--- src/rtl/audio_out_pkg.sv ---
// Shared types and constants for the PDM audio sink.
// Dither constants are used only when AUDIO_PDM_DITHER_EN is defined.
package audio_out_pkg;

    typedef enum logic [1:0] {
        START,
        RUN,
        UNDERRUN
    } state_t;

    localparam logic [15:0] LFSR_SEED = 16'hACE1;
    // taps 16,14,13,11
    localparam logic [15:0] LFSR_TAPS = 16'hB400;

    function automatic logic [31:0] to_offset(
        input logic [31:0] s,
        input int          b
    );
        return s ^ (32'd1 << (b - 1));
    endfunction

endpackage

--- src/rtl/audio_pdm_out_if.sv ---
// Valid-strobed signed sample stream into the PDM sink.
// No backpressure: the producer drives, the sink listens.
interface audio_pdm_out_if #(
    parameter int AUDIO_BDEPTH = 8
);
    logic signed [AUDIO_BDEPTH-1:0] audio_in;
    logic                           valid_in;

    modport master (output audio_in, valid_in);
    modport slave  (input  audio_in, valid_in);
endinterface

--- src/rtl/audio_sample_fifo.sv ---
// Synchronous sample FIFO with flush and registered read data.
// A write on a full FIFO is safe only together with a read.
module audio_sample_fifo #(
    parameter int WIDTH = 8,
    parameter int DEPTH = 4
) (
    input  logic                   clk,
    input  logic                   rst,
    input  logic                   flush,
    input  logic                   wr_en,
    input  logic [WIDTH-1:0]       wr_data,
    input  logic                   rd_en,
    output logic [WIDTH-1:0]       rd_data,
    output logic [$clog2(DEPTH):0] level
);
    localparam int AW = $clog2(DEPTH);

    logic [WIDTH-1:0] mem [DEPTH];
    logic [AW-1:0]    wptr;
    logic [AW-1:0]    rptr;

    always_ff @(posedge clk) begin
        if (wr_en && !flush)
            mem[wptr] <= wr_data;
    end

    always_ff @(posedge clk or posedge rst) begin
        if (rst) begin
            wptr    <= '0;
            rptr    <= '0;
            level   <= '0;
            rd_data <= '0;
        end else if (flush) begin
            wptr  <= '0;
            rptr  <= '0;
            level <= '0;
        end else begin
            if (wr_en)
                wptr <= wptr + AW'(1);
            if (rd_en) begin
                rptr    <= rptr + AW'(1);
                rd_data <= mem[rptr];
            end
            level <= level + (AW+1)'(wr_en) - (AW+1)'(rd_en);
        end
    end

endmodule

--- src/rtl/audio_pdm_out.sv ---
// FIFO-buffered audio sink driving a first-order sigma-delta PDM pin.
// Define AUDIO_PDM_DITHER_EN to add LFSR carry-in dither to the modulator.
module audio_pdm_out
    import audio_out_pkg::*;
#(
    parameter int AUDIO_BDEPTH = 8,
    parameter int FIFO_DEPTH   = 4,
    parameter int PREFILL      = 2,
    parameter int SAMPLE_DIV   = 101
) (
    input  logic                        clk,
    input  logic                        rst,
    input  logic                        enable,
    audio_pdm_out_if.slave              bus,
    output logic                        pdm_out,
    output logic                        running,
    output logic [$clog2(FIFO_DEPTH):0] fifo_level,
    output logic                        overflow,
    output logic                        underflow,
    output logic [7:0]                  underrun_count
);
    localparam int B  = AUDIO_BDEPTH;
    localparam int LW = $clog2(FIFO_DEPTH) + 1;
    localparam int DW = $clog2(SAMPLE_DIV);
    localparam logic [DW-1:0] DIV_MAX = DW'(SAMPLE_DIV - 1);
    localparam logic [LW-1:0] FULL    = LW'(FIFO_DEPTH);
    localparam logic [LW-1:0] PRE     = LW'(PREFILL);

    state_t               state;
    logic [DW-1:0]        div;
    logic                 tick;
    logic                 pop;
    logic                 pop_q;
    logic                 wr;
    logic [LW-1:0]        level;
    logic signed [B-1:0]  rd_data;
    logic signed [B-1:0]  hold;
    logic signed [B-1:0]  hold_eff;
    logic [B-1:0]         u;
    logic [B-1:0]         acc;
    logic [B:0]           sum;
    logic                 cin;

    assign tick = enable && (div == '0);

    always_comb begin
        pop = 1'b0;
        if (tick) begin
            unique case (state)
                RUN:     pop = (level != '0);
                default: pop = (level >= PRE);
            endcase
        end
    end

    assign wr = enable && bus.valid_in && ((level != FULL) || pop);

    audio_sample_fifo #(
        .WIDTH (B),
        .DEPTH (FIFO_DEPTH)
    ) u_fifo (
        .clk     (clk),
        .rst     (rst),
        .flush   (!enable),
        .wr_en   (wr),
        .wr_data (bus.audio_in),
        .rd_en   (pop),
        .rd_data (rd_data),
        .level   (level)
    );

    assign fifo_level = level;

    always_ff @(posedge clk or posedge rst) begin
        if (rst) begin
            div            <= DIV_MAX;
            state          <= START;
            running        <= 1'b0;
            hold           <= '0;
            pop_q          <= 1'b0;
            overflow       <= 1'b0;
            underflow      <= 1'b0;
            underrun_count <= '0;
        end else if (!enable) begin
            div       <= DIV_MAX;
            state     <= START;
            running   <= 1'b0;
            hold      <= '0;
            pop_q     <= 1'b0;
            overflow  <= 1'b0;
            underflow <= 1'b0;
        end else begin
            div       <= tick ? DIV_MAX : div - DW'(1);
            pop_q     <= pop;
            overflow  <= bus.valid_in && (level == FULL) && !pop;
            underflow <= 1'b0;
            if (pop_q)
                hold <= rd_data;
            if (tick) begin
                unique case (state)
                    RUN: if (!pop) begin
                        state     <= UNDERRUN;
                        running   <= 1'b0;
                        underflow <= 1'b1;
                        if (underrun_count != 8'hFF)
                            underrun_count <= underrun_count + 8'd1;
                    end
                    default: if (pop) begin
                        state   <= RUN;
                        running <= 1'b1;
                    end
                endcase
            end
        end
    end

    // Read data lands one clock after the pop; forward it so the
    // modulator sees the new sample on the clock after the tick.
    assign hold_eff = pop_q ? rd_data : hold;
    assign u        = B'(to_offset(32'(hold_eff), B));

`ifdef AUDIO_PDM_DITHER_EN
    logic [15:0] lfsr;

    always_ff @(posedge clk or posedge rst) begin
        if (rst)
            lfsr <= LFSR_SEED;
        else if (!enable)
            lfsr <= LFSR_SEED;
        else
            lfsr <= {lfsr[14:0], ^(lfsr & LFSR_TAPS)};
    end

    assign cin = lfsr[0];
`else
    assign cin = 1'b0;
`endif

    assign sum = {1'b0, acc} + {1'b0, u} + {{B{1'b0}}, cin};

    always_ff @(posedge clk or posedge rst) begin
        if (rst) begin
            acc     <= '0;
            pdm_out <= 1'b0;
        end else begin
            acc     <= sum[B-1:0];
            pdm_out <= sum[B];
        end
    end

endmodule

--- src/flat_wrapper.sv ---
// flat-port wrapper written by rule: the top's interface ports become plain ports
module audio_pdm_out_flat import audio_out_pkg::*;
#(
    parameter int AUDIO_BDEPTH = 8,
    parameter int FIFO_DEPTH   = 4,
    parameter int PREFILL      = 2,
    parameter int SAMPLE_DIV   = 101
)
  (clk, rst, enable, pdm_out, running, fifo_level, overflow, underflow, underrun_count, bus_audio_in, bus_valid_in);
  audio_pdm_out_if #(.AUDIO_BDEPTH(AUDIO_BDEPTH)) bus_i ();
  input  logic clk;
  input  logic rst;
  input  logic enable;
  output logic pdm_out;
  output logic running;
  output logic [$clog2(FIFO_DEPTH):0] fifo_level;
  output logic overflow;
  output logic underflow;
  output logic [7:0] underrun_count;
  input wire logic [$bits(bus_i.audio_in)-1:0] bus_audio_in;
  input wire logic [$bits(bus_i.valid_in)-1:0] bus_valid_in;
  assign bus_i.audio_in = bus_audio_in;
  assign bus_i.valid_in = bus_valid_in;
  audio_pdm_out #(.AUDIO_BDEPTH(AUDIO_BDEPTH), .FIFO_DEPTH(FIFO_DEPTH), .PREFILL(PREFILL), .SAMPLE_DIV(SAMPLE_DIV)) u_core (.clk(clk), .rst(rst), .enable(enable), .bus(bus_i), .pdm_out(pdm_out), .running(running), .fifo_level(fifo_level), .overflow(overflow), .underflow(underflow), .underrun_count(underrun_count));
endmodule
--- config.mk ---
export PLATFORM = ihp-sg13g2
export DESIGN_NAME = audio_pdm_out_flat
export DESIGN_NICKNAME = d
export VERILOG_FILES = /design/src/rtl/audio_out_pkg.sv /design/src/rtl/audio_pdm_out_if.sv /design/src/rtl/audio_sample_fifo.sv /design/src/rtl/audio_pdm_out.sv /design/src/flat_wrapper.sv
export SDC_FILE = /design/constraint.sdc
export NUM_CORES = 1
export LEC_CHECK = 0
export ABC_AREA = 1
export BUFFER_PORTS_ARGS = -buffer_cell sg13g2_buf_2
export CAP_MARGIN = 5
export CELL_PAD_IN_SITES_DETAIL_PLACEMENT = 0
export CELL_PAD_IN_SITES_GLOBAL_PLACEMENT = 2
export CORE_MARGIN = 20
export CORE_UTILIZATION = 44
export CTS_BUF_LIST = sg13g2_buf_16
export CTS_CLUSTER_DIAMETER = 50
export DETAILED_ROUTE_END_ITERATION = 12
export PLACE_DENSITY = 0.89
export SLEW_MARGIN = 20
export SYNTH_ARGS = -nofsm -noshare
export SYNTH_HDL_FRONTEND = slang
export SYNTH_SLANG_ARGS = --single-unit
--- constraint.sdc ---
create_clock -name clk -period 3.6 [get_ports clk]
set_input_delay 0.36 -clock clk [delete_from_list [all_inputs] [get_ports clk]]
set_output_delay 0.36 -clock clk [all_outputs]
set_load 0.005 [all_outputs]
# Yosys cells after proc, flatten, opt, wreduce, memory -nomap -nowiden
# Memories as Yosys holds them, arrays and structs flattened. A register that Yosys moved wholly into a read port is not among the register bits.
# Cells that the tools add are included.
[classes]
addsub = 7
n_lt_le_gt_ge = 1
eq_ne = 9
muxes = 29
n_bitwise = 2
reduce_logical = 13
[ops]
columns = ["cell", "count"]
rows = [
  ["2-bit two-way mux", 9],
  ["8-bit two-way mux", 2],
  ["1-bit two-way mux", 15],
  ["7-bit two-way mux", 2],
  ["8-bit by 8-bit adder with 9-bit output", 1],
  ["8-bit by 1-bit adder with 8-bit output, second input constant", 1],
  ["8-bit != test, second input constant", 1],
  ["7-bit logical NOT", 1],
  ["7-bit by 1-bit subtractor with 7-bit output, second input constant", 1],
  ["1-bit logical AND", 6],
  ["2-bit by 1-bit != test with 1-bit output, second input constant", 3],
  ["3-bit != test, second input constant", 2],
  ["5-bit AND reduction", 1],
  ["2-bit by 1-bit adder with 2-bit output, second input constant", 2],
  ["3-bit by 1-bit adder with 3-bit output", 1],
  ["3-bit equality test, second input constant", 1],
  ["3-bit by 2-bit greater-or-equal comparator with 1-bit output, second input constant", 1],
  ["3-bit two-way mux", 1],
  ["3-bit by 1-bit != test with 1-bit output, second input constant", 1],
  ["3-bit AND reduction", 1],
  ["3-bit nonzero test", 1],
  ["3-bit by 1-bit subtractor with 3-bit output", 1],
  ["2-bit by 1-bit equality test with 1-bit output, second input constant", 1],
  ["1-bit NOT", 2],
  ["other kinds (3)", 3],
]
[totals]
regBits = 45
ram_bits = 32
inputBits = 12
wordCells = 75
n_memories = 1
[memory_table]
columns = ["memory", "words", "word_bits", "read_ports", "rd_clocked_by_memory_dff", "write_ports", "line_no", "text"]
rows = [
  ["u_core.u_fifo.mem", 4, 8, 1, 1, 1, "audio_sample_fifo.sv:18", "logic [WIDTH-1:0] mem [DEPTH];"],
]

# Depth between registers and ports, before layout
# Gate-level depths: netlist of run 1.
[depth]
depth_word = 8
ltp_mapped = 18
depth_no_buf = 17

# Cells and area by module
# From an unflattened synthesis of run 1, not the netlist that was laid out.
[hier_totals]
cells_unflattened = 424
hier_area_um2 = 7090.7
[by_module_without_submodules]
columns = ["mod", "instances", "cells_per_inst", "area_per_inst_um2", "seq_area_each_um2"]
rows = [
  ["audio_sample_fifo", 1, 244, 3971.7, 2302.5],
  ["audio_pdm_out", 1, 180, 3119.0, 1812.6],
]

# Worst setup path after synthesis of run 1
# No wires, ideal clock.
[synth_timing]
path_type = "reg-to-reg"
startpoint = "register u_core.div[0]"
endpoint = "register u_core.u_fifo.level[2]"
setup_ns = 0.121
arrival_ns = 1.244
setup_slack_ns = 2.235
path_stages_with_launch = 14
n_path_buf = 0
period_less_slack_ns = 1.365
path_cell_list = "dfrbpq_1 nor3_2 nand2b_2 nor2_2 nand2_2 nor2_2 nand3_1 inv_1 nand2_1 xnor2_1 nand2_2 nand3_1 nand2_1 nor2_1"
[synth_via]
elab_chain_cells = 8
[synth_lines]
columns = ["item", "line_no", "text"]
rows = [
  ["start: declaration", "audio_pdm_out.sv:30", "logic [DW-1:0] div;"],
  ["start signal: assignment", "audio_pdm_out.sv:93", "div <= tick ? DIV_MAX : div - DW'(1);"],
  ["7-bit logical NOT (*)", "audio_pdm_out.sv:44", "assign tick = enable && (div == '0);"],
  ["1-bit logical AND (*)", "audio_pdm_out.sv:44", ""],
  ["1-bit two-way mux (*)", "audio_pdm_out.sv:48", "if (tick) begin"],
  ["1-bit logical OR", "audio_pdm_out.sv:56", "assign wr = enable && bus.valid_in && ((level != FULL) || pop);"],
  ["1-bit logical AND", "audio_pdm_out.sv:56", ""],
  ["3-bit by 1-bit adder with 3-bit output", "audio_sample_fifo.sv:44", "level <= level + (AW+1)'(wr_en) - (AW+1)'(rd_en);"],
  ["3-bit by 1-bit subtractor with 3-bit output (*)", "audio_sample_fifo.sv:44", ""],
  ["3-bit two-way mux (*)", "audio_sample_fifo.sv:33", "end else if (flush) begin"],
  ["end signal: assignment", "audio_sample_fifo.sv:44", ""],
  ["end: declaration", "audio_sample_fifo.sv:14", "output logic [$clog2(DEPTH):0] level"],
]
# Every way passes the cells marked *; elsewhere a longest branch is shown, timed or not.
# A chain may end at the register's enable or synchronous reset.

# Worst setup path in the final report of run 1
[layout_timing]
startpoint = "register u_core.div[0]"
endpoint = "memory u_core.u_fifo.mem[3][6]"
[layout_via]
elab_chain_cells = 8
[layout_lines]
columns = ["item", "line_no", "text"]
rows = [
  ["7-bit logical NOT", "audio_pdm_out.sv:44", ""],
  ["1-bit logical AND", "audio_pdm_out.sv:44", ""],
  ["1-bit two-way mux", "audio_pdm_out.sv:48", ""],
  ["1-bit logical OR", "audio_pdm_out.sv:56", ""],
  ["1-bit logical AND", "audio_pdm_out.sv:56", ""],
  ["1-bit logical AND", "audio_sample_fifo.sv:23", "if (wr_en && !flush)"],
  ["1-bit two-way mux", "audio_sample_fifo.sv:23", ""],
  ["1-bit two-way mux (implied by the code)", "audio_sample_fifo.sv:24", "mem[wptr] <= wr_data;"],
  ["end: declaration", "audio_sample_fifo.sv:18", ""],
]
# Every way passes these cells.

==> flow_summary_export.csv, run 1 <==
group,metric,value,unit
outcome,outcome,"complete, but fails checks",
outcome,violations,"max-fanout violations",
die,die_w,167,um
clock_network,postCtsHoldBufs,0,
global_route,antenna_found_initial,0,
worst_setup_path,crit_fanout,8,
worst_setup_path,end_kind,"register",
worst_setup_path,critPathArrivalTime,1.81,ns
layout,drive_gt1_share,13.3,%
synthesis,yosysWarningCount,1,
die,io_pins,27,
placed_design,place_congestion,0.474,
synthesis,synth_seq_cells,84,
pwr,total_power,2.73,mW
run,cap_viol_max_count,0,
global_route,first_global_vias,2936,
pwr,p_leak,483,nW
synthesis,synth_top_area_share,58.0,%
layout,final_util,54.9,%
worst_setup_path,reg2reg_slack,1.87,ns
pwr,power_density,324,nW/um^2
routing,viasPerCell,5.44,
routing,ant_nets,0,
clock_network,path_clk_slew,0.02,ns
synthesis,syn_avg_cell_area,17.1,sq um
die,start_util,46.3,%
sta,rsz0062_at_grt,"false",
placed_design,numPortBuffers,26,
clock_network,cts_num_sinks,84,
worst_setup_path,slowest_delay,0.21,ns
routing,routed_wl,10400,um
worst_setup_path,ff2ff_path_depth,13,
routing,drc_errors,0,
worst_setup_path,cpMostUsedCell,"nand2_2",
worst_setup_path,cp_cell_sequence,"nor3_2, nand2b_2, nor2_2, nand2_2, nor2_2, nand2_2, nand4_1, nand2_2, inv_1, nand3_1, buf_1, buf_1, o21ai_1",
die,die_h,167,um
layout,design_area,8420,sq um
sta,drv_fanout,1,
synthesis,synth_area,7100,sq um
worst_setup_path,cp.required,3.68,ns
die,core,15300,sq um
global_route,track_usage,5.36,%
synthesis,yosys-top-cells-area,"dfrbpq_1 58%, o21ai_1 7.7%, nand2_1 6.3%",
worst_setup_path,crit_type,"reg -> reg",
placed_design,place_area,7580,sq um
sta,relSlewSlack,88.6,%
worst_hold_path,hp-class,"reg -> reg",
routing,dr.pass1.iters,4,
worst_setup_path,critPathSlowestCell,"dfrbpq_1",
global_route,grt_max_degree,17,
routing,routedWlPerCell,20.4,um
worst_setup_path,cp-start-kind,"register",
layout,n_antenna_cell,0,
sta,tightest_slew,0.286,ns
clock_network,clock_latency,0.21,ns
placed_design,place_ws,1.89,ns
routing,drtIter0Drc,106,
sta,finClkSkew,0.00428,ns
layout,area_growth,18.5,%
layout,final_common_cell,"dfrbpq_1",
die,row_count,32,
routing,vias,2791,
sta,setup_viol,0,
synthesis,synthFlopType,"dfrbpq_1",
sta,fin_crit,1.73,ns
clock_network,cts_made_buffers,17,
worst_setup_path,critPathLaunch,"u_core.div[0]",
synthesis,netlist_instances,415,
layout,fin_nets,515,
synthesis,ys_seq_area_share,58.0,%
synthesis,synthDistinctLibCells,28,
sta,slew_viol_final,0,
die,nWellTaps,0,
worst_setup_path,reg2reg_from,"u_core.div[0]",
clock_network,cts_resized,0,
clock_network,post-cts-setup-buffers,0,
clock_network,cts_buffer_depth,2,
sta,finalCritPeriodShare,48.0,%
placed_design,dpl.hpwl,7850,um
global_route,gr-total-overflow,0,
die,die-area,27900,sq um
global_route,grt_pass1_wl,17200,um
layout,multi_input_area,2540,sq um
synthesis,yosysTopAreaCell,"dfrbpq_1",
sta,fin_tns_setup,0,ns
clock_network,cts_tree,"built",
worst_hold_path,whs_path_depth,1,
layout,layout_common_cells,"84 x dfrbpq_1, 62 x nand2_1, 60 x o21ai_1",
clock_network,cts_htree_levels,4,
clock_network,cts_root_buffer,"buf_16",
sta,hold_violations,0,
sta,setup_ws,1.87,ns
layout,ff_latch_area,4120,sq um
worst_hold_path,holdCritStartpoint,"u_core.acc[0]",
pwr,ir_drop,4.66,mV
layout,fill_cells,834,
sta,fmax,578,MHz
## per-layer routing
layer	wire, um	global-route usage (%)	vias to the layer above
Metal5	0	0	-
Metal4	105	0	0
Metal3	4600	8.49	14
Metal2	5740	13.5	1223
Metal1	-	-	1554
## worst max-delay path: cells and delay by family, from the launching register on
kind / cells / cell delay, ns
buffers and inverters: 3 / 0.38
and+or+nand+nor: 9 / 0.91
AOI/OAI and AO/OA: 1 / 0.10
DFF: 1 / 0.21
## worst paths after layout
path | to
setup / recovery | u_core.u_fifo.mem[3][6]
hold / removal | u_core.acc[0]
setup reg to reg | u_core.u_fifo.mem[3][6]
hold reg to reg | u_core.acc[0]
max in group asynchronous | u_core.u_fifo.rd_data[1]
min in group asynchronous | u_core.underrun_count[6]
## cells in the mapped netlist, drive strengths merged, types with 7 or more instances
cell    count
xor2       11
nor3        7
inv        45
buf        15
xnor2      10
a21oi      35
nand2      68
nand3       7
dfrbpq     84
mux2        7
nor2b       7
o21ai      60
nor2       42
nand2b     10
## area by class of cell
| cell class | count | share of cell area [%] |
|---|---|---|
| Sequential cell | 84 | 48.9 |
| Multi-Input combinational cell | 270 | 30.2 |
| Clock buffer | 17 | 9.16 |
| Timing Repair Buffer | 53 | 5.13 |
| Inverter | 45 | 3.04 |
| Tie cell | 32 | 2.76 |
| Clock inverter | 12 | 0.776 |
## sequential cells by signal, indices dropped and copies added (netlist names), 2 cells and up
| register | count |
|---|---|
| u_core.u_fifo.mem | 32 |
| u_core.acc | 8 |
| u_core.hold | 8 |
| u_core.u_fifo.rd_data | 8 |
| u_core.underrun_count | 8 |
| u_core.div | 7 |
| u_core.u_fifo.level | 3 |
| u_core.u_fifo.rptr | 2 |
| u_core.u_fifo.wptr | 2 |
## power breakdown
part,switching (mW),total [mW],internal [mW]
Clock,0.299,0.990,0.690
Combinational,0.110,0.197,0.0865
Sequential,0.0570,1.54,1.48
Total,0.466,2.73,2.26
## metrics by stage
step	hold slack (ns)	cells
after floorplan	0.256	446
after detailed placement	0.277	484
final	0.280	513
after CTS	0.280	513
after global placement	0.267	484
after global routing	0.295	513
## logic make-up after synthesis
group | count (synthesis) | share of synthesized area (%)
simple gates | 145 | 16.9
compound gates | 97 | 12.9
flops | 84 | 58.0
buf+inv | 60 | 6.11
xor+xnor | 21 | 4.29
mux | 7 | 1.79
other cells | 1 | 0.102
Power figures use the tool's default switching activity.
==> run 2: changes to the inputs <==
--- a/config.mk
+++ b/config.mk
@@ -5,7 +5,7 @@
 export SDC_FILE = /design/constraint.sdc
 export NUM_CORES = 1
 export LEC_CHECK = 0
-export ABC_AREA = 1
+export ABC_AREA = 0
 export BUFFER_PORTS_ARGS = -buffer_cell sg13g2_buf_2
 export CAP_MARGIN = 5
 export CELL_PAD_IN_SITES_DETAIL_PLACEMENT = 0
@@ -15,7 +15,7 @@
 export CTS_BUF_LIST = sg13g2_buf_16
 export CTS_CLUSTER_DIAMETER = 50
 export DETAILED_ROUTE_END_ITERATION = 12
-export PLACE_DENSITY = 0.89
+export PLACE_DENSITY = 0.84
 export SLEW_MARGIN = 20
 export SYNTH_ARGS = -nofsm -noshare
 export SYNTH_HDL_FRONTEND = slang
==> constraint.sdc (replaced) <==
create_clock -name clk -period 1.7 [get_ports clk]
set_input_delay 0.17 -clock clk [delete_from_list [all_inputs] [get_ports clk]]
set_output_delay 0.17 -clock clk [all_outputs]
set_load 0.005 [all_outputs]
==> run 2 against run 1 <==
The run still ends with max-fanout violations unresolved. Sequential power grew 100%. Worst setup slack lost 1.7 ns. Maximum frequency grew 11%. Die area shrank 0.13%. Flip-flop and latch count is the same. Sequential share of layout area shrank 0.27 points. Critical endpoint is now u_core.pdm_out. Final cell count shrank 19%. Register-to-register slack lost 1.7 ns. Global-route usage shrank 0.16 points. Critical path depth shrank 6. Critical path type unchanged. Count of clock-buffer cells in the layout is the same. Area after synthesis shrank 0.18%.
==> flow_summary_export.csv, run 2 <==
group,metric,value,unit
pwr,power_density,656,nW/um^2
clock_network,cts_htree_levels,4,
die,nWellTaps,0,
worst_setup_path,critPathSlowestCell,"a221oi_1",
routing,viasPerCell,5.80,
routing,routed_wl,10100,um
routing,drc_errors,0,
worst_setup_path,cp_cell_sequence,"buf_1, mux2_1, a22oi_1, and2_1, a221oi_1, a221oi_1, a221oi_1",
layout,largest_reg_flops,32,
routing,dr.pass1.iters,4,
die,start_util,46.2,%
global_route,grt_pass1_wl,16800,um
synthesis,synthTopCellsByCount,"84 x dfrbpq_1, 47 x mux2_1, 24 x nor2_1",
global_route,gr-total-overflow,0,
placed_design,place_congestion,0.472,
synthesis,syn_avg_cell_area,22.3,sq um
routing,vias,2413,
clock_network,cts_tree,"built",
synthesis,yosysTopAreaCell,"dfrbpq_1",
clock_network,cts_resized,0,
die,die_h,167,um
global_route,first_global_vias,2681,
die,row_count,32,
pwr,ir_drop,9.66,mV
synthesis,yosysWarningCount,1,
synthesis,post-synth-top-count-cell,"dfrbpq_1",
clock_network,clock_latency,0.21,ns
worst_setup_path,slowest_delay,0.29,ns
die,die_w,167,um
run,cap_viol_max_count,0,
sta,setup_viol,0,
clock_network,post-cts-setup-buffers,0,
sta,hold_violations,0,
sta,drv_fanout,1,
sta,fmax,639,MHz
outcome,outcome,"complete, but fails checks",
worst_setup_path,end_kind,"register",
global_route,track_usage,5.19,%
worst_setup_path,crit_fanout,6,
sta,relSlewSlack,88.0,%
clock_network,path_clk_slew,0.02,ns
synthesis,synthDistinctLibCells,35,
sta,hold_slack,0.140,ns
sta,rsz0062_at_grt,"false",
sta,finalCritPeriodShare,92.0,%
global_route,antenna_found_initial,0,
layout,n_antenna_cell,0,
die,core,15300,sq um
pwr,p_leak,482,nW
sta,slew_viol_final,0,
placed_design,numPortBuffers,26,
synthesis,yosys-top-cells-area,"dfrbpq_1 58%, mux2_1 12%, mux4_1 4.3%",
synthesis,synth_area,7090,sq um
layout,fin_nets,418,
synthesis,synth_top_area_share,58.1,%
synthesis,synthFlopType,"dfrbpq_1",
layout,regMostFlops,"u_core.u_fifo.mem",
clock_network,cts_buffer_depth,2,
outcome,violations,"max-fanout violations",
worst_setup_path,cp.required,1.77,ns
clock_network,cts_num_sinks,84,
worst_setup_path,crit_type,"reg -> reg",
sta,finClkSkew,0.00567,ns
synthesis,netlist_instances,318,
layout,area_growth,19.4,%
worst_hold_path,hp-class,"in -> reg",
synthesis,ys_seq_area_share,58.1,%
sta,fin_crit,1.56,ns
sta,tightest_slew,0.302,ns
synthesis,synth_seq_cells,84,
worst_setup_path,critPathArrivalTime,1.63,ns
worst_setup_path,cp-start-kind,"register",
layout,drive_gt1_share,13.9,%
clock_network,cts_root_buffer,"buf_16",
global_route,grt_max_degree,17,
layout,layout_common_cells,"84 x dfrbpq_1, 47 x mux2_1, 32 x tiehi",
placed_design,dpl.hpwl,7320,um
routing,ant_nets,0,
routing,routedWlPerCell,24.3,um
sta,fin_tns_setup,0,ns
die,die-area,27900,sq um
die,io_pins,27,
routing,drtIter0Drc,85,
layout,final_common_cell,"dfrbpq_1",
worst_setup_path,cpMostUsedCell,"a221oi_1",
clock_network,cts_made_buffers,17,
[run 2: cell types whose count changed after synthesis, sizes merged, moves of 17 or more]
cell / change
a21oi: -23
inv: -31
mux2: +43
nand2: -57
nor2: -17
o21ai: -52
[run 2: cells by family (layout without fill, tap and decap cells)]
kind of cell,after synthesis,in the layout,share of synthesized area (%)
buffers and inverters,22,89,2.12
AND/OR/NAND/NOR,93,93,12.0
other,1,32,0.102
flip-flops,84,84,58.1
AO/OA/AOI/OAI,33,33,4.97
XOR/XNOR,27,27,5.53
multiplexers,58,58,17.2
[run 2: what timing repair did]
item                       in CTS  in global routing
setup endpoints to repair       0                  2
hold endpoints to repair        0                  0
hold buffers                    0                  0
[run 2: worst max-delay path: cells and delay by family, from the launching register on]
| family | cells | cell delay (ns) |
|---|---|---|
| compound gates | 4 | 0.70 |
| buf+inv | 1 | 0.16 |
| flops | 1 | 0.23 |
| mux | 1 | 0.23 |
| simple gates | 1 | 0.12 |
[run 2: cell type report]
| class | instances | area [sq um] |
|---|---|---|
| timing repair buffer | 46 | 388 |
| fill | 819 | 6870 |
| multi-input combinational | 211 | 2810 |
| tie | 32 | 232 |
| inverter | 14 | 76.2 |
| clock buffer | 17 | 771 |
| clock inverter | 12 | 65.3 |
| sequential | 84 | 4120 |
[run 2: metrics by stage]
step	power, mW	instance area, sq um	setup slack, ns	std cells	util (%)
global route	5.71	8460	0.00610	416	55.2
finish	5.55	8460	0.136	416	55.2
detailed placement	3.48	7630	0.185	387	49.8
CTS	5.60	8460	0.112	416	55.2
floorplan	3.38	7310	0.370	349	-
global placement	3.46	7630	0.240	387	49.8
[run 2: report_power, final]
| part | switching [mW] | internal [mW] |
|---|---|---|
| combinational | 0.115 | 0.199 |
| clock | 0.640 | 1.46 |
| sequential | 0.101 | 3.04 |
[run 2: worst paths after layout]
path                                from                  endpoint  slack (ns)  cells after the start
hold / removal              bus_valid_in           u_core.overflow        0.14                      3
min in group asynchronous            rst  u_core.underrun_count[7]        0.24                      2
setup / recovery            u_core.pop_q            u_core.pdm_out        0.14                      7
setup reg to reg            u_core.pop_q            u_core.pdm_out        0.14                      7
max in group asynchronous            rst            u_core.hold[7]        0.99                      4
hold reg to reg            u_core.div[0]             u_core.div[0]        0.29                      1
[run 2: layer usage]
metal / up-vias / routed length (um) / GRT usage [%]
Metal5: - / 0 / 0
Metal4: 0 / 38 / 0
Metal3: 7 / 4620 / 8.62
Metal2: 1067 / 5470 / 12.6
Metal1: 1339 / - / -
==> run 3: changes to the inputs <==
--- a/config.mk
+++ b/config.mk
@@ -16,6 +16,7 @@
 export CTS_CLUSTER_DIAMETER = 50
 export DETAILED_ROUTE_END_ITERATION = 12
 export PLACE_DENSITY = 0.84
+export RECOVER_POWER = 50
 export SLEW_MARGIN = 20
 export SYNTH_ARGS = -nofsm -noshare
 export SYNTH_HDL_FRONTEND = slang
==> run 3 against run 2 <==
The run still ends with max-fanout violations unresolved. Total power about the same. Combinational power about the same. Worst setup slack worse by 0.00094 ns. Global-route usage unchanged. Register-to-register slack about the same. Count of clock-buffer cells in the layout unchanged. Design area down 0.45%. Sequential share of layout area up 0.22 points. Critical path depth unchanged. Hold slack about the same. Critical endpoint unchanged. Largest power group unchanged.
==> flow_summary_export.csv, run 3 (synthesis gave the netlist of run 2 again) <==
group,metric,value,unit
clock_network,cts_resized,0,
routing,dr.pass1.iters,4,
clock_network,cts_tree,"built",
layout,ff_latch_area,4120,sq um
pwr,p_leak,483,nW
sta,fmax,639,MHz
routing,viasPerCell,5.80,
sta,finClkSkew,0.00556,ns
layout,final_common_cell,"dfrbpq_1",
clock_network,cts_htree_levels,4,
die,row_count,32,
worst_setup_path,crit_family,"compound AO/OA/AOI/OAI gates",
sta,setup_viol,0,
global_route,grt_max_degree,17,
worst_hold_path,min_to,"u_core.overflow",
global_route,antenna_found_initial,0,
sta,drv_fanout,1,
sta,finalCritPeriodShare,92.1,%
sta,setup_ws,0.135,ns
run,cap_viol_max_count,0,
outcome,violations,"max-fanout violations",
layout,fill_cells,824,
die,start_util,46.2,%
global_route,gr-total-overflow,0,
outcome,outcome,"complete, but fails checks",
sta,rsz0062_at_grt,"false",
worst_setup_path,slowest_delay,0.29,ns
die,die_h,167,um
worst_setup_path,cp_cell_sequence,"buf_1, mux2_1, a22oi_1, and2_1, a221oi_1, a221oi_1, a221oi_1",
routing,routed_wl,10100,um
die,io_pins,27,
worst_setup_path,cp-start-kind,"register",
worst_hold_path,whs_path_depth,3,
layout,final_cells,416,
sta,tightest_slew,0.301,ns
placed_design,dpl.hpwl,7320,um
global_route,first_global_vias,2681,
placed_design,numPortBuffers,26,
routing,vias,2412,
clock_network,clock_latency,0.21,ns
worst_setup_path,critPathArrivalTime,1.63,ns
die,die-area,27900,sq um
layout,final_util,55.0,%
clock_network,cts_buffer_depth,2,
worst_setup_path,crit_fanout,6,
placed_design,dpl.cell_count,387,
layout,drive_gt1_share,9.13,%
worst_setup_path,cp.required,1.77,ns
routing,ant_nets,0,
worst_hold_path,holdCritStartpoint,"bus_valid_in",
layout,largest_reg_flops,32,
worst_setup_path,critPathSlowestCell,"a221oi_1",
global_route,grt_pass1_wl,16800,um
worst_setup_path,ff2ff_path_depth,7,
worst_setup_path,crit_type,"reg -> reg",
die,die_w,167,um
sta,hold_slack,0.139,ns
layout,layout_common_cells,"84 x dfrbpq_1, 49 x mux2_1, 32 x buf_1, 32 x tiehi, 26 x inv_1",
sta,relSlewSlack,88.0,%
worst_setup_path,cpMostUsedCell,"a221oi_1",
layout,area_growth,18.9,%
die,core,15300,sq um
layout,fin_nets,418,
sta,fin_tns_setup,0,ns
clock_network,cts_root_buffer,"buf_16",
placed_design,place_congestion,0.472,
routing,drtIter0Drc,93,
clock_network,cts_made_buffers,17,
layout,multi_input_area,2810,sq um
worst_hold_path,hp-class,"in -> reg",
placed_design,place_ws,0.185,ns
sta,fin_crit,1.57,ns
sta,hold_violations,0,
pwr,power_density,659,nW/um^2
routing,routedWlPerCell,24.3,um
worst_setup_path,critical_path_buf_inv_count,1,
pwr,ir_drop,9.77,mV
clock_network,path_clk_slew,0.02,ns
global_route,track_usage,5.19,%
layout,regMostFlops,"u_core.u_fifo.mem",
worst_setup_path,reg2reg_slack,0.13,ns
routing,drc_errors,0,
die,nWellTaps,0,
worst_setup_path,reg2reg_from,"u_core.pop_q",
worst_setup_path,end_kind,"register",
layout,n_antenna_cell,0,
clock_network,cts_num_sinks,84,
worst_setup_path,r2r-end,"u_core.pdm_out",
sta,slew_viol_final,0,
-- run 3: worst reg2reg max path: cells and delay by family (launching register included) --
family          cells  stage delay, ns
mux                 1            0.23
flops               1            0.23
buf+inv             1            0.16
simple gates        1            0.12
compound gates      4            0.70
-- run 3: what timing repair did --
| item | in CTS | in global routing |
|---|---|---|
| hold buffers | 0 | 0 |
| setup buffers | 0 | 0 |
| endpoints found under the setup margin | 0 | 2 |
-- run 3: routing by layer --
metal	routed length (um)	track usage, %	share of wire (%)	up-vias
Metal2	5450	12.6	54	1066
Metal3	4630	8.62	46	7
Metal5	0	0	0	-
Metal4	38	0	0.38	0
Metal1	-	-	-	1339
-- run 3: power breakdown --
part	switching, mW	total [mW]	internal (mW)
Combinational	0.115	0.313	0.198
Sequential	0.0998	3.14	3.04
Clock	0.639	2.10	1.46
Total	0.854	5.55	4.70
-- run 3: through the flow --
stage               instance area [sq um]  power (mW)
global placement                     7630        3.46
CTS                                  8460        5.60
detailed placement                   7630        3.48
global route                         8420        5.71
finish                               8420        5.55
floorplan                            7310        3.38
-- run 3: layout make-up --
| class | count | share of cell area [%] |
|---|---|---|
| clock buffer | 17 | 9.15 |
| multi-input combinational | 211 | 33.3 |
| inverter | 14 | 0.905 |
| sequential | 84 | 48.8 |
| clock inverter | 12 | 0.775 |
| timing repair buffer | 46 | 4.26 |
| tie | 32 | 2.76 |
-- run 3: worst max path at each step --
stage / from / to / cells after the start
2_1_floorplan: u_core.div[0] / u_core.u_fifo.mem[1][0] / 6
3_3_place_gp: u_core.pop_q / u_core.pdm_out / 7
3_5_place_dp: u_core.pop_q / u_core.pdm_out / 7
4_1_cts: u_core.pop_q / u_core.acc[7] / 7
5_1_grt: u_core.pop_q / u_core.acc[7] / 7
6_report: u_core.pop_q / u_core.pdm_out / 7
